<file path="config.mk">
export PLATFORM = ihp-sg13g2
export DESIGN_NAME = intersection_scheduler
export DESIGN_NICKNAME = d
export VERILOG_FILES = /design/src/rtl/tl_pkg.sv /design/src/rtl/phase_timer.sv /design/src/rtl/intersection_scheduler.sv
export SDC_FILE = /design/constraint.sdc
export NUM_CORES = 1
export LEC_CHECK = 0
export BUFFER_PORTS_ARGS = -buffer_cell sg13g2_buf_2
export CAP_MARGIN = 10
export CORE_MARGIN = 25
export CORE_UTILIZATION = 45
export CTS_CLUSTER_DIAMETER = 200
export DETAILED_ROUTE_END_ITERATION = 10
export GPL_TIMING_DRIVEN = 0
export PLACE_DENSITY = 0.69
export SYNTH_ARGS = -nofsm -noshare
export SYNTH_HDL_FRONTEND = slang
export SYNTH_SLANG_ARGS = --single-unit
</file>
<file path="constraint.sdc">
create_clock -name clk -period 1.5 [get_ports clk]
set_input_delay 0.075 -clock clk [delete_from_list [all_inputs] [get_ports clk]]
set_output_delay 0.075 -clock clk [all_outputs]
set_load 0.02 [all_outputs]
</file>
<file path="src/rtl/tl_pkg.sv">
// tl_pkg: shared definitions for the intersection scheduler.
//   - PHASE_W / phase_e : phase codes exposed on the scheduler's phase port
//   - LIGHT_*           : signal head codes
//   - head_light()      : head code for a given phase
package tl_pkg;

  localparam int PHASE_W = 3;

  typedef enum logic [PHASE_W-1:0] {
    NS_GREEN  = 3'd0,
    NS_YELLOW = 3'd1,
    ALLRED_A  = 3'd2,
    EW_GREEN  = 3'd3,
    EW_YELLOW = 3'd4,
    ALLRED_B  = 3'd5,
    FLASH     = 3'd6
  } phase_e;

  localparam logic [1:0] LIGHT_RED    = 2'b00;
  localparam logic [1:0] LIGHT_GREEN  = 2'b01;
  localparam logic [1:0] LIGHT_YELLOW = 2'b10;
  localparam logic [1:0] LIGHT_OFF    = 2'b11;

  // ns_head selects which head is being decoded; flash_on selects the
  // lit half of the flash period.
  function automatic logic [1:0] head_light(phase_e ph, logic ns_head, logic flash_on);
    logic [1:0] code;
    code = LIGHT_RED;
    case (ph)
      NS_GREEN:  code = ns_head ? LIGHT_GREEN  : LIGHT_RED;
      NS_YELLOW: code = ns_head ? LIGHT_YELLOW : LIGHT_RED;
      EW_GREEN:  code = ns_head ? LIGHT_RED    : LIGHT_GREEN;
      EW_YELLOW: code = ns_head ? LIGHT_RED    : LIGHT_YELLOW;
      FLASH:     code = flash_on ? LIGHT_YELLOW : LIGHT_OFF;
      default:   code = LIGHT_RED;
    endcase
    return code;
  endfunction

endpackage

</file>
<file path="src/rtl/phase_timer.sv">
// phase_timer: elapsed-cycle counter for the current phase.
// Ports:
//   clk_i, rst_i  clock, asynchronous active-high reset
//   en_i          count enable; when low the count holds
//   clr_i         restart from 0 on the next enabled edge
//   limit_i       terminal value for the current phase
//   cnt_o         registered count
//   cnt_nxt_o     value the count takes on the next edge
//   tc_o          count has reached the limit
module phase_timer #(
  parameter int CNT_W = 32
) (
  input  logic             clk_i,
  input  logic             rst_i,
  input  logic             en_i,
  input  logic             clr_i,
  input  logic [CNT_W-1:0] limit_i,
  output logic [CNT_W-1:0] cnt_o,
  output logic [CNT_W-1:0] cnt_nxt_o,
  output logic             tc_o
);

  localparam logic [CNT_W-1:0] ONE = CNT_W'(1);

  always_comb begin
    cnt_nxt_o = cnt_o;
    if (en_i) begin
      cnt_nxt_o = clr_i ? '0 : cnt_o + ONE;
    end
  end

  always_ff @(posedge clk_i or posedge rst_i) begin
    if (rst_i) cnt_o <= '0;
    else       cnt_o <= cnt_nxt_o;
  end

  // >= rather than == so that an early-termination limit below the current
  // count still ends the phase immediately.
  assign tc_o = (cnt_o >= limit_i);

endmodule

</file>
<file path="src/rtl/intersection_scheduler.sv">
// intersection_scheduler: two-road signal sequencer with pedestrian
// requests and night flash mode.
// Ports:
//   clk, reset                 clock, asynchronous active-high reset
//   enable                     0 freezes phase, counter and outputs
//   mode_flash                 level request for flash mode
//   ped_req_ns, ped_req_ew     pedestrian request pulses
//   ns_light, ew_light         head codes (00 red, 01 green, 10 yellow, 11 off)
//   ped_walk_ns, ped_walk_ew   walk indications
//   phase, counter             current phase and cycles elapsed in it
// Build option: PED_CROSSING_EN enables pedestrian latches, walk outputs
// and early green termination. Without it requests are ignored, walks
// stay 0 and greens always run GREEN_T cycles.
module intersection_scheduler
  import tl_pkg::*;
#(
  parameter int CNT_W       = 32,
  parameter int GREEN_T     = 20,
  parameter int MIN_GREEN_T = 8,
  parameter int YELLOW_T    = 4,
  parameter int ALLRED_T    = 2,
  parameter int PED_T       = 10,
  parameter int FLASH_HALF  = 5
) (
  input  logic               clk,
  input  logic               reset,
  input  logic               enable,
  input  logic               mode_flash,
  input  logic               ped_req_ns,
  input  logic               ped_req_ew,
  output logic [1:0]         ns_light,
  output logic [1:0]         ew_light,
  output logic               ped_walk_ns,
  output logic               ped_walk_ew,
  output logic [PHASE_W-1:0] phase,
  output logic [CNT_W-1:0]   counter
);

  phase_e           phase_q, phase_d;
  logic [CNT_W-1:0] cnt_q, cnt_nxt, limit;
  logic             tc, clr;
  logic             req_ns, req_ew;
  logic             latch_ns_q, latch_ew_q;
  logic             enter_ns, enter_ew, flash_on;

`ifdef PED_CROSSING_EN
  assign req_ns = ped_req_ns;
  assign req_ew = ped_req_ew;
`else
  assign req_ns = ped_req_ns & 1'b0;
  assign req_ew = ped_req_ew & 1'b0;
`endif

  // A pending request on the opposite road pulls the green limit down to
  // the minimum green.
  always_comb begin
    limit = '0;
    case (phase_q)
      NS_GREEN:  limit = latch_ew_q ? CNT_W'(MIN_GREEN_T - 1) : CNT_W'(GREEN_T - 1);
      EW_GREEN:  limit = latch_ns_q ? CNT_W'(MIN_GREEN_T - 1) : CNT_W'(GREEN_T - 1);
      NS_YELLOW,
      EW_YELLOW: limit = CNT_W'(YELLOW_T - 1);
      ALLRED_A,
      ALLRED_B:  limit = CNT_W'(ALLRED_T - 1);
      FLASH:     limit = CNT_W'(2 * FLASH_HALF - 1);
      default:   limit = '0;
    endcase
  end

  always_comb begin
    phase_d = phase_q;
    if (tc) begin
      case (phase_q)
        NS_GREEN:  phase_d = NS_YELLOW;
        NS_YELLOW: phase_d = ALLRED_A;
        ALLRED_A:  phase_d = mode_flash ? FLASH : EW_GREEN;
        EW_GREEN:  phase_d = EW_YELLOW;
        EW_YELLOW: phase_d = ALLRED_B;
        ALLRED_B:  phase_d = mode_flash ? FLASH : NS_GREEN;
        FLASH:     phase_d = FLASH;
        default:   phase_d = ALLRED_B;
      endcase
    end
    // Leaving flash goes through a full all-red clearance.
    if (phase_q == FLASH && !mode_flash) phase_d = ALLRED_B;
  end

  // In FLASH the terminal count wraps the counter instead of changing phase.
  assign clr      = tc || (phase_d != phase_q);
  assign enter_ns = (phase_d == NS_GREEN) && (phase_q != NS_GREEN);
  assign enter_ew = (phase_d == EW_GREEN) && (phase_q != EW_GREEN);
  assign flash_on = (cnt_nxt < CNT_W'(FLASH_HALF));

  phase_timer #(.CNT_W(CNT_W)) u_timer (
    .clk_i     (clk),
    .rst_i     (reset),
    .en_i      (enable),
    .clr_i     (clr),
    .limit_i   (limit),
    .cnt_o     (cnt_q),
    .cnt_nxt_o (cnt_nxt),
    .tc_o      (tc)
  );

  always_ff @(posedge clk or posedge reset) begin
    if (reset) begin
      phase_q     <= ALLRED_B;
      ns_light    <= LIGHT_RED;
      ew_light    <= LIGHT_RED;
      ped_walk_ns <= 1'b0;
      ped_walk_ew <= 1'b0;
      latch_ns_q  <= 1'b0;
      latch_ew_q  <= 1'b0;
    end else begin
      // Latches keep capturing while frozen; they are consumed only when
      // their own green is actually entered.
      latch_ns_q <= (enable && enter_ns) ? 1'b0 : (latch_ns_q | req_ns);
      latch_ew_q <= (enable && enter_ew) ? 1'b0 : (latch_ew_q | req_ew);
      if (enable) begin
        phase_q     <= phase_d;
        ns_light    <= head_light(phase_d, 1'b1, flash_on);
        ew_light    <= head_light(phase_d, 1'b0, flash_on);
        ped_walk_ns <= (phase_d == NS_GREEN) && (cnt_nxt < CNT_W'(PED_T)) &&
                       (enter_ns ? (latch_ns_q | req_ns) : ped_walk_ns);
        ped_walk_ew <= (phase_d == EW_GREEN) && (cnt_nxt < CNT_W'(PED_T)) &&
                       (enter_ew ? (latch_ew_q | req_ew) : ped_walk_ew);
      end
    end
  end

  assign phase   = phase_q;
  assign counter = cnt_q;

endmodule

</file>
==> results.sh, run 1 <==
export IMPL_ant_nets=0
export IMPL_seq_area_frac_synth_pct=55.9
export IMPL_status="complete, no violations"
export IMPL_clock_path_buffers=2
export IMPL_vias=1822
export IMPL_drv_slew=0
export IMPL_max_stage_delay_ps=220
export IMPL_grt_first_pass_wirelength_mm=12.2
export IMPL_max_vdd_ir_drop_mv=6.61
export IMPL_htreeDepth=3
export IMPL_fp_coreArea_um2=7720
export IMPL_reg2reg_depth=10
export IMPL_min_path_cells=4
export IMPL_grt_total_usage_pct=5.58
export IMPL_cts_root_buf="buf_4"
export IMPL_drv_fanout=0
export IMPL_crit_buf_inv=4
export IMPL_start_util_pct=46.5
export IMPL_crit_cells=10
export IMPL_worst_slack_ps=73.1
export IMPL_metal4WireLength_um=287
export IMPL_setup_viol=0
export IMPL_r2r_start="phase[1]$_DFFE_PP0P_"
export IMPL_final_area_um2=4520
export IMPL_dpl_hpwl_mm=5.72
export IMPL_crit_chain="buf_8, buf_4, inv_1, nor2_1, a22oi_1, o21ai_1, nand3_1, buf_4, nor3_1, a21o_1"
export IMPL_max_freq_mhz=701
export IMPL_drt_total_wl_mm=7.66
export IMPL_worstHoldStart="mode_flash"
export IMPL_die_y_um=139
export IMPL_well_tap_count=0
export IMPL_synth_seq_cells=41
export IMPL_ys_warnings_count=1
export IMPL_grt_max_degree=9
export IMPL_critPathTopFamily="compound AO/OA/AOI/OAI gates"
export IMPL_synth_nets=217
export IMPL_syn_area_um2=3590
export IMPL_cp_end_kind="register"
export IMPL_die_area_um2=19400
export IMPL_synthFlopType="dfrbpq_1"
export IMPL_cp_startpoint="phase[1]$_DFFE_PP0P_"
export IMPL_start_kind="register"
export IMPL_antenna_found_initial=0
export IMPL_crit_type="register to register"
export IMPL_syn2layout_area_growth_pct=25.9
export IMPL_yosysUniqueCellTypes=27
export IMPL_p_per_area_nw_per_um2=806
export IMPL_reg2reg_to="u_timer.cnt_o[0]$_DFF_PP0_"
export IMPL_antenna_cells=0
export IMPL_wl_per_cell_um=25.0
export IMPL_reg2reg_setup_slack_ps=70
export IMPL_synthCells=211
export IMPL_hold_viol=0
export IMPL_grt_pass1_vias=1891
export IMPL_tightestPinTransition_ps=252
export IMPL_drcViolationCount=0
export IMPL_numCtsBuffers=9
export IMPL_wl_metal2_mm=3.84
export IMPL_finalCritPeriodShare_pct=95.1
export IMPL_crit_arrival_ps=1540
export IMPL_cts_tree="done"
export IMPL_place_area_um2=4110
export IMPL_gp_congestion=0.512
export IMPL_leakage_nw=221
export IMPL_rows=23
export IMPL_cp_data_required_time_ps=1620
export IMPL_finalSetupTns_ps=0
export IMPL_drtPass1Iterations=4
export IMPL_io_pins=47
export IMPL_clk_latency_ps=230
export IMPL_slowest_stage="o21ai_1"
export IMPL_nNetsFinal=307
export IMPL_overflow=0
export IMPL_crit_path_frequent_cell="buf_4"
export IMPL_cts_sinks=41
export IMPL_max_slew_margin_rel_pct=89.9
export IMPL_maxCapViolations=0
export IMPL_io_buffers=43
export IMPL_drtIter0Drc=166
export IMPL_post_place_ws_ps=-241
export IMPL_worstSetupEndpoint="u_timer.cnt_o[0]$_DFF_PP0_"
export IMPL_drive_gt1_share_pct=25.8
export IMPL_dr_wl_metal3_mm=3.50
export IMPL_via_per_inst=5.95
export IMPL_min_period_ps=1430
export IMPL_postCtsHoldBufs=0
export IMPL_cp_max_fo=8
export IMPL_clk_pin_slew_ps=50
export IMPL_chipWidth_um=139
export IMPL_avgSynthCellArea_um2=17.0
export IMPL_finalPower_w=0.00364
export IMPL_hp_class="primary input to register"
export IMPL_fin_skew_ps=5.64
[stage by stage]
stage	cells	hold slack [ps]	util [%]
after detailed placement	272	261	53.3
after global routing	306	87.9	58.5
after global placement	254	255	51.6
final	306	91.0	58.5
after floorplan	211	230	-
after CTS	296	82.0	56.3
[power by group]
group	switching, W	internal [W]
registers	0.0000679	0.00167
logic	0.000781	0.000640
clock network	0.000253	0.000234
total	0.00110	0.00254
[timing repair]
item / CTS / global route
resized for setup: 2 / 18
setup buffers: 8 / 10
pin swaps: 4 / 12
setup endpoints to repair: 13 / 14
[cells in the final DEF, fill, tap and decap left out, drive strengths merged, types with 4 or more instances in the layout]
cell type / n
nor4: 8
nand3: 9
a22oi: 4
nor2: 14
o21ai: 16
nand2b: 4
a21o: 6
nor3: 9
dfrbpq: 41
a21oi: 12
nand2: 19
inv: 16
nor2b: 28
buf: 101
[kinds of logic after synthesis]
logic type                after synthesis  share of synthesized area, %
and+or+nand+nor                       104                          25.9
AOI/OAI and AO/OA                      41                          11.6
DFF                                    41                          55.9
buffers and inverters                  22                          5.10
muxes                                   2                          1.01
xor gates and xnor gates                1                         0.404
[worst min path at each step]
stage	endpoint	slack [ps]
final	phase[2]$_DFFE_PP1P_	90
after global routing	phase[2]$_DFFE_PP1P_	90
after CTS	phase[2]$_DFFE_PP1P_	80
after detailed placement	ped_walk_ew$_DFFE_PP0P_	260
after global placement	ped_walk_ew$_DFFE_PP0P_	260
after floorplan	u_timer.cnt_o[1]$_DFF_PP0_	230
[flip-flops by register name, indices dropped and copies added (netlist names)]
name,flops
ew_light,2
u_timer.cnt_o,32
ped_walk_ew,1
ped_walk_ns,1
phase,3
ns_light,2
[tightest hold or removal path: cells and delay by family]
family          cells  cell delay, ps
compound gates      2             120
buf+inv             1              60
simple gates        1              30
[Yosys cell counts, types with 4 or more instances]
library cell,count,area share (%)
a21o_1,6,2.1
a21oi_1,12,3.0
a22oi_1,4,1.2
buf_1,9,1.8
dfrbpq_1,41,56
inv_1,7,1.1
nand2_1,19,3.8
nand2b_1,4,1.0
nand3_1,9,2.3
nor2_1,14,2.8
nor2b_1,27,6.8
nor3_1,8,2.0
nor4_1,8,2.4
o21ai_1,16,4.0
[metal layers]
layer	GRT usage, %	share of wire [%]	vias to the layer above
Metal5	0.128	0.39	-
Metal1	-	-	940
Metal4	0.257	3.7	2
Metal2	13.4	50	822
Metal3	9.01	46	58
[layout make-up]
type / count / area, µm²
Fill cell: 443 / 3200
Sequential cell: 41 / 2020
Multi-Input combinational cell: 148 / 1470
Timing Repair Buffer: 79 / 684
Clock buffer: 9 / 131
Buffer: 13 / 131
Inverter: 9 / 52.6
Clock inverter: 7 / 38.1
Note: power is estimated with default switching activity, not from simulation.
==> run 2: changes to the inputs <==
Settings changed: SETUP_SLACK_MARGIN set to 0.2.
==> results.sh, run 2 (same netlist as run 1, synthesis figures left out) <==
export IMPL_dr_wl_metal3_mm=3.43
export IMPL_top_layer="Metal4"
export IMPL_largest_register="u_timer.cnt_o"
export IMPL_finalPower_w=0.00389
export IMPL_grt_total_usage_pct=5.52
export IMPL_drcViolationCount=0
export IMPL_clk_pin_slew_ps=50
export IMPL_rows=23
export IMPL_min_period_ps=1440
export IMPL_tightestPinTransition_ps=231
export IMPL_nNetsFinal=316
export IMPL_max_stage_delay_ps=200
export IMPL_clk_latency_ps=230
export IMPL_metal4WireLength_um=362
export IMPL_grt_pass1_vias=1874
export IMPL_postCtsHoldBufs=0
export IMPL_hold_viol=0
export IMPL_antenna_cells=0
export IMPL_finalSetupTns_ps=0
export IMPL_largest_register_ffs=32
export IMPL_io_buffers=43
export IMPL_final_cell_mix="buf_2 (52), buf_1 (40), dfrbpq_1 (33)"
export IMPL_nFillCells=417
export IMPL_grt_first_pass_wirelength_mm=12.1
export IMPL_cp_max_fo=4
export IMPL_max_slew_margin_rel_pct=90.8
export IMPL_drv_fanout=0
export IMPL_chipWidth_um=139
export IMPL_die_y_um=139
export IMPL_setup_viol=0
export IMPL_fp_coreArea_um2=7720
export IMPL_crit_arrival_ps=1530
export IMPL_ant_nets=0
export IMPL_max_vdd_ir_drop_mv=6.57
export IMPL_clock_path_buffers=2
export IMPL_cp_end_kind="register"
export IMPL_leakage_nw=215
export IMPL_grt_max_degree=9
export IMPL_wl_metal2_mm=4.24
export IMPL_maxCapViolations=0
export IMPL_crit_chain="nor4_2, nand4_1, buf_2, nor3_2, buf_2, buf_1, and2_2, o21ai_1, a22oi_1"
export IMPL_dpl_hpwl_mm=5.67
export IMPL_start_kind="register"
export IMPL_crit_path_frequent_cell="buf_2"
export IMPL_htreeDepth=3
export IMPL_via_per_inst=5.83
export IMPL_antenna_found_initial=0
export IMPL_drt_total_wl_mm=8.02
export IMPL_cp_data_required_time_ps=1590
export IMPL_max_freq_mhz=695
export IMPL_drtIter0Drc=151
export IMPL_cts_tree="done"
export IMPL_vias=1838
export IMPL_drive_gt1_share_pct=31.1
export IMPL_p_per_area_nw_per_um2=825
export IMPL_slowest_stage="dfrbpq_2"
export IMPL_wl_per_cell_um=25.5
export IMPL_cts_root_buf="buf_4"
export IMPL_die_area_um2=19400
export IMPL_hp_class="primary input to register"
export IMPL_drtPass1Iterations=4
export IMPL_numCtsBuffers=9
export IMPL_io_pins=47
export IMPL_well_tap_count=0
export IMPL_rsz0062_at_grt="yes"
export IMPL_drv_slew=0
export IMPL_syn2layout_area_growth_pct=31.4
export IMPL_status="complete, no violations"
export IMPL_overflow=0
export IMPL_gp_congestion=0.516
export IMPL_fin_skew_ps=10.7
export IMPL_start_util_pct=46.5
export IMPL_layout_commonest_cell="buf_2"
export IMPL_cts_sinks=41
export IMPL_crit_type="register to register"
export IMPL_finalCritPeriodShare_pct=96.0
-- run 2: cell count changes in the layout (fill, tap and decap cells not counted), moves of 2 or more --
| cell | before | now |
|---|---|---|
| buf_2 | 47 | 52 |
| buf_8 | 2 | 7 |
| dfrbpq_1 | 37 | 33 |
| dfrbpq_2 | 4 | 8 |
| nor2_1 | 14 | 11 |
| nor2_2 | 0 | 3 |
| nor4_1 | 4 | 1 |
| nor4_2 | 4 | 7 |
| buf_4 | 13 | 11 |
-- run 2: stage by stage --
step           util, %  hold slack (ps)  std cells  setup slack (ps)  cell area (µm²)
3_3_place_gp      52.2              256        254             -76.9             4030
5_1_grt           61.1              115        315             -44.8             4720
3_5_place_dp      53.9              255        272              -215             4160
2_1_floorplan        -              230        211               200             3640
4_1_cts           59.5             96.9        307               129             4590
6_report          61.1              115        315              60.4             4720
-- run 2: where the power goes --
| part | internal, W | switching [W] |
|---|---|---|
| Clock | 0.000235 | 0.000262 |
| Sequential | 0.00167 | 0.0000643 |
| Combinational | 0.000801 | 0.000861 |
-- run 2: routing by layer --
metal | GRT usage [%] | vias up
Metal1 | - | 956
Metal2 | 13.8 | 821
Metal3 | 8.63 | 61
Metal4 | 0.234 | 0
Metal5 | 0 | -
-- run 2: worst paths after layout --
kind                            depth (start not counted)                        start  slack (ps)                         end
worst min register to register                          2      ped_walk_ns$_DFFE_PP0P_         270     ped_walk_ns$_DFFE_PP0P_
worst max-delay path                                    9  u_timer.cnt_o[13]$_DFF_PP0_          60        phase[0]$_DFFE_PP1P_
worst min-delay path                                    4                   mode_flash         110        phase[2]$_DFFE_PP1P_
min in group asynchronous                               3                        reset         300  u_timer.cnt_o[3]$_DFF_PP0_
worst max register to register                          9  u_timer.cnt_o[13]$_DFF_PP0_          60        phase[0]$_DFFE_PP1P_
max in group asynchronous                               5                        reset         640  u_timer.cnt_o[7]$_DFF_PP0_
-- run 2: area by class of cell --
| cell class | count | area (µm²) | share of cell area (%) |
|---|---|---|---|
| sequential | 41 | 2020 | 42.9 |
| multi-input combinational | 148 | 1520 | 32.2 |
| timing repair buffer | 88 | 809 | 17.2 |
| buffer | 13 | 147 | 3.12 |
| clock buffer | 9 | 131 | 2.77 |
| inverter | 9 | 52.6 | 1.12 |
| clock inverter | 7 | 38.1 | 0.808 |
-- run 2: critical path, delay by kind of cell, from the launching register on --
family	cells	cell delay (ps)
simple gates	4	520
buf+inv	3	340
compound gates	2	240
flops	1	200
-- run 2: repair_timing --
item / 4_1_cts / 5_1_grt
gates resized for setup: 18 / 11
setup endpoints to repair: 14 / 14
setup buffers: 19 / 8
pin swaps: 10 / 21
hold endpoints to repair: 0 / 0
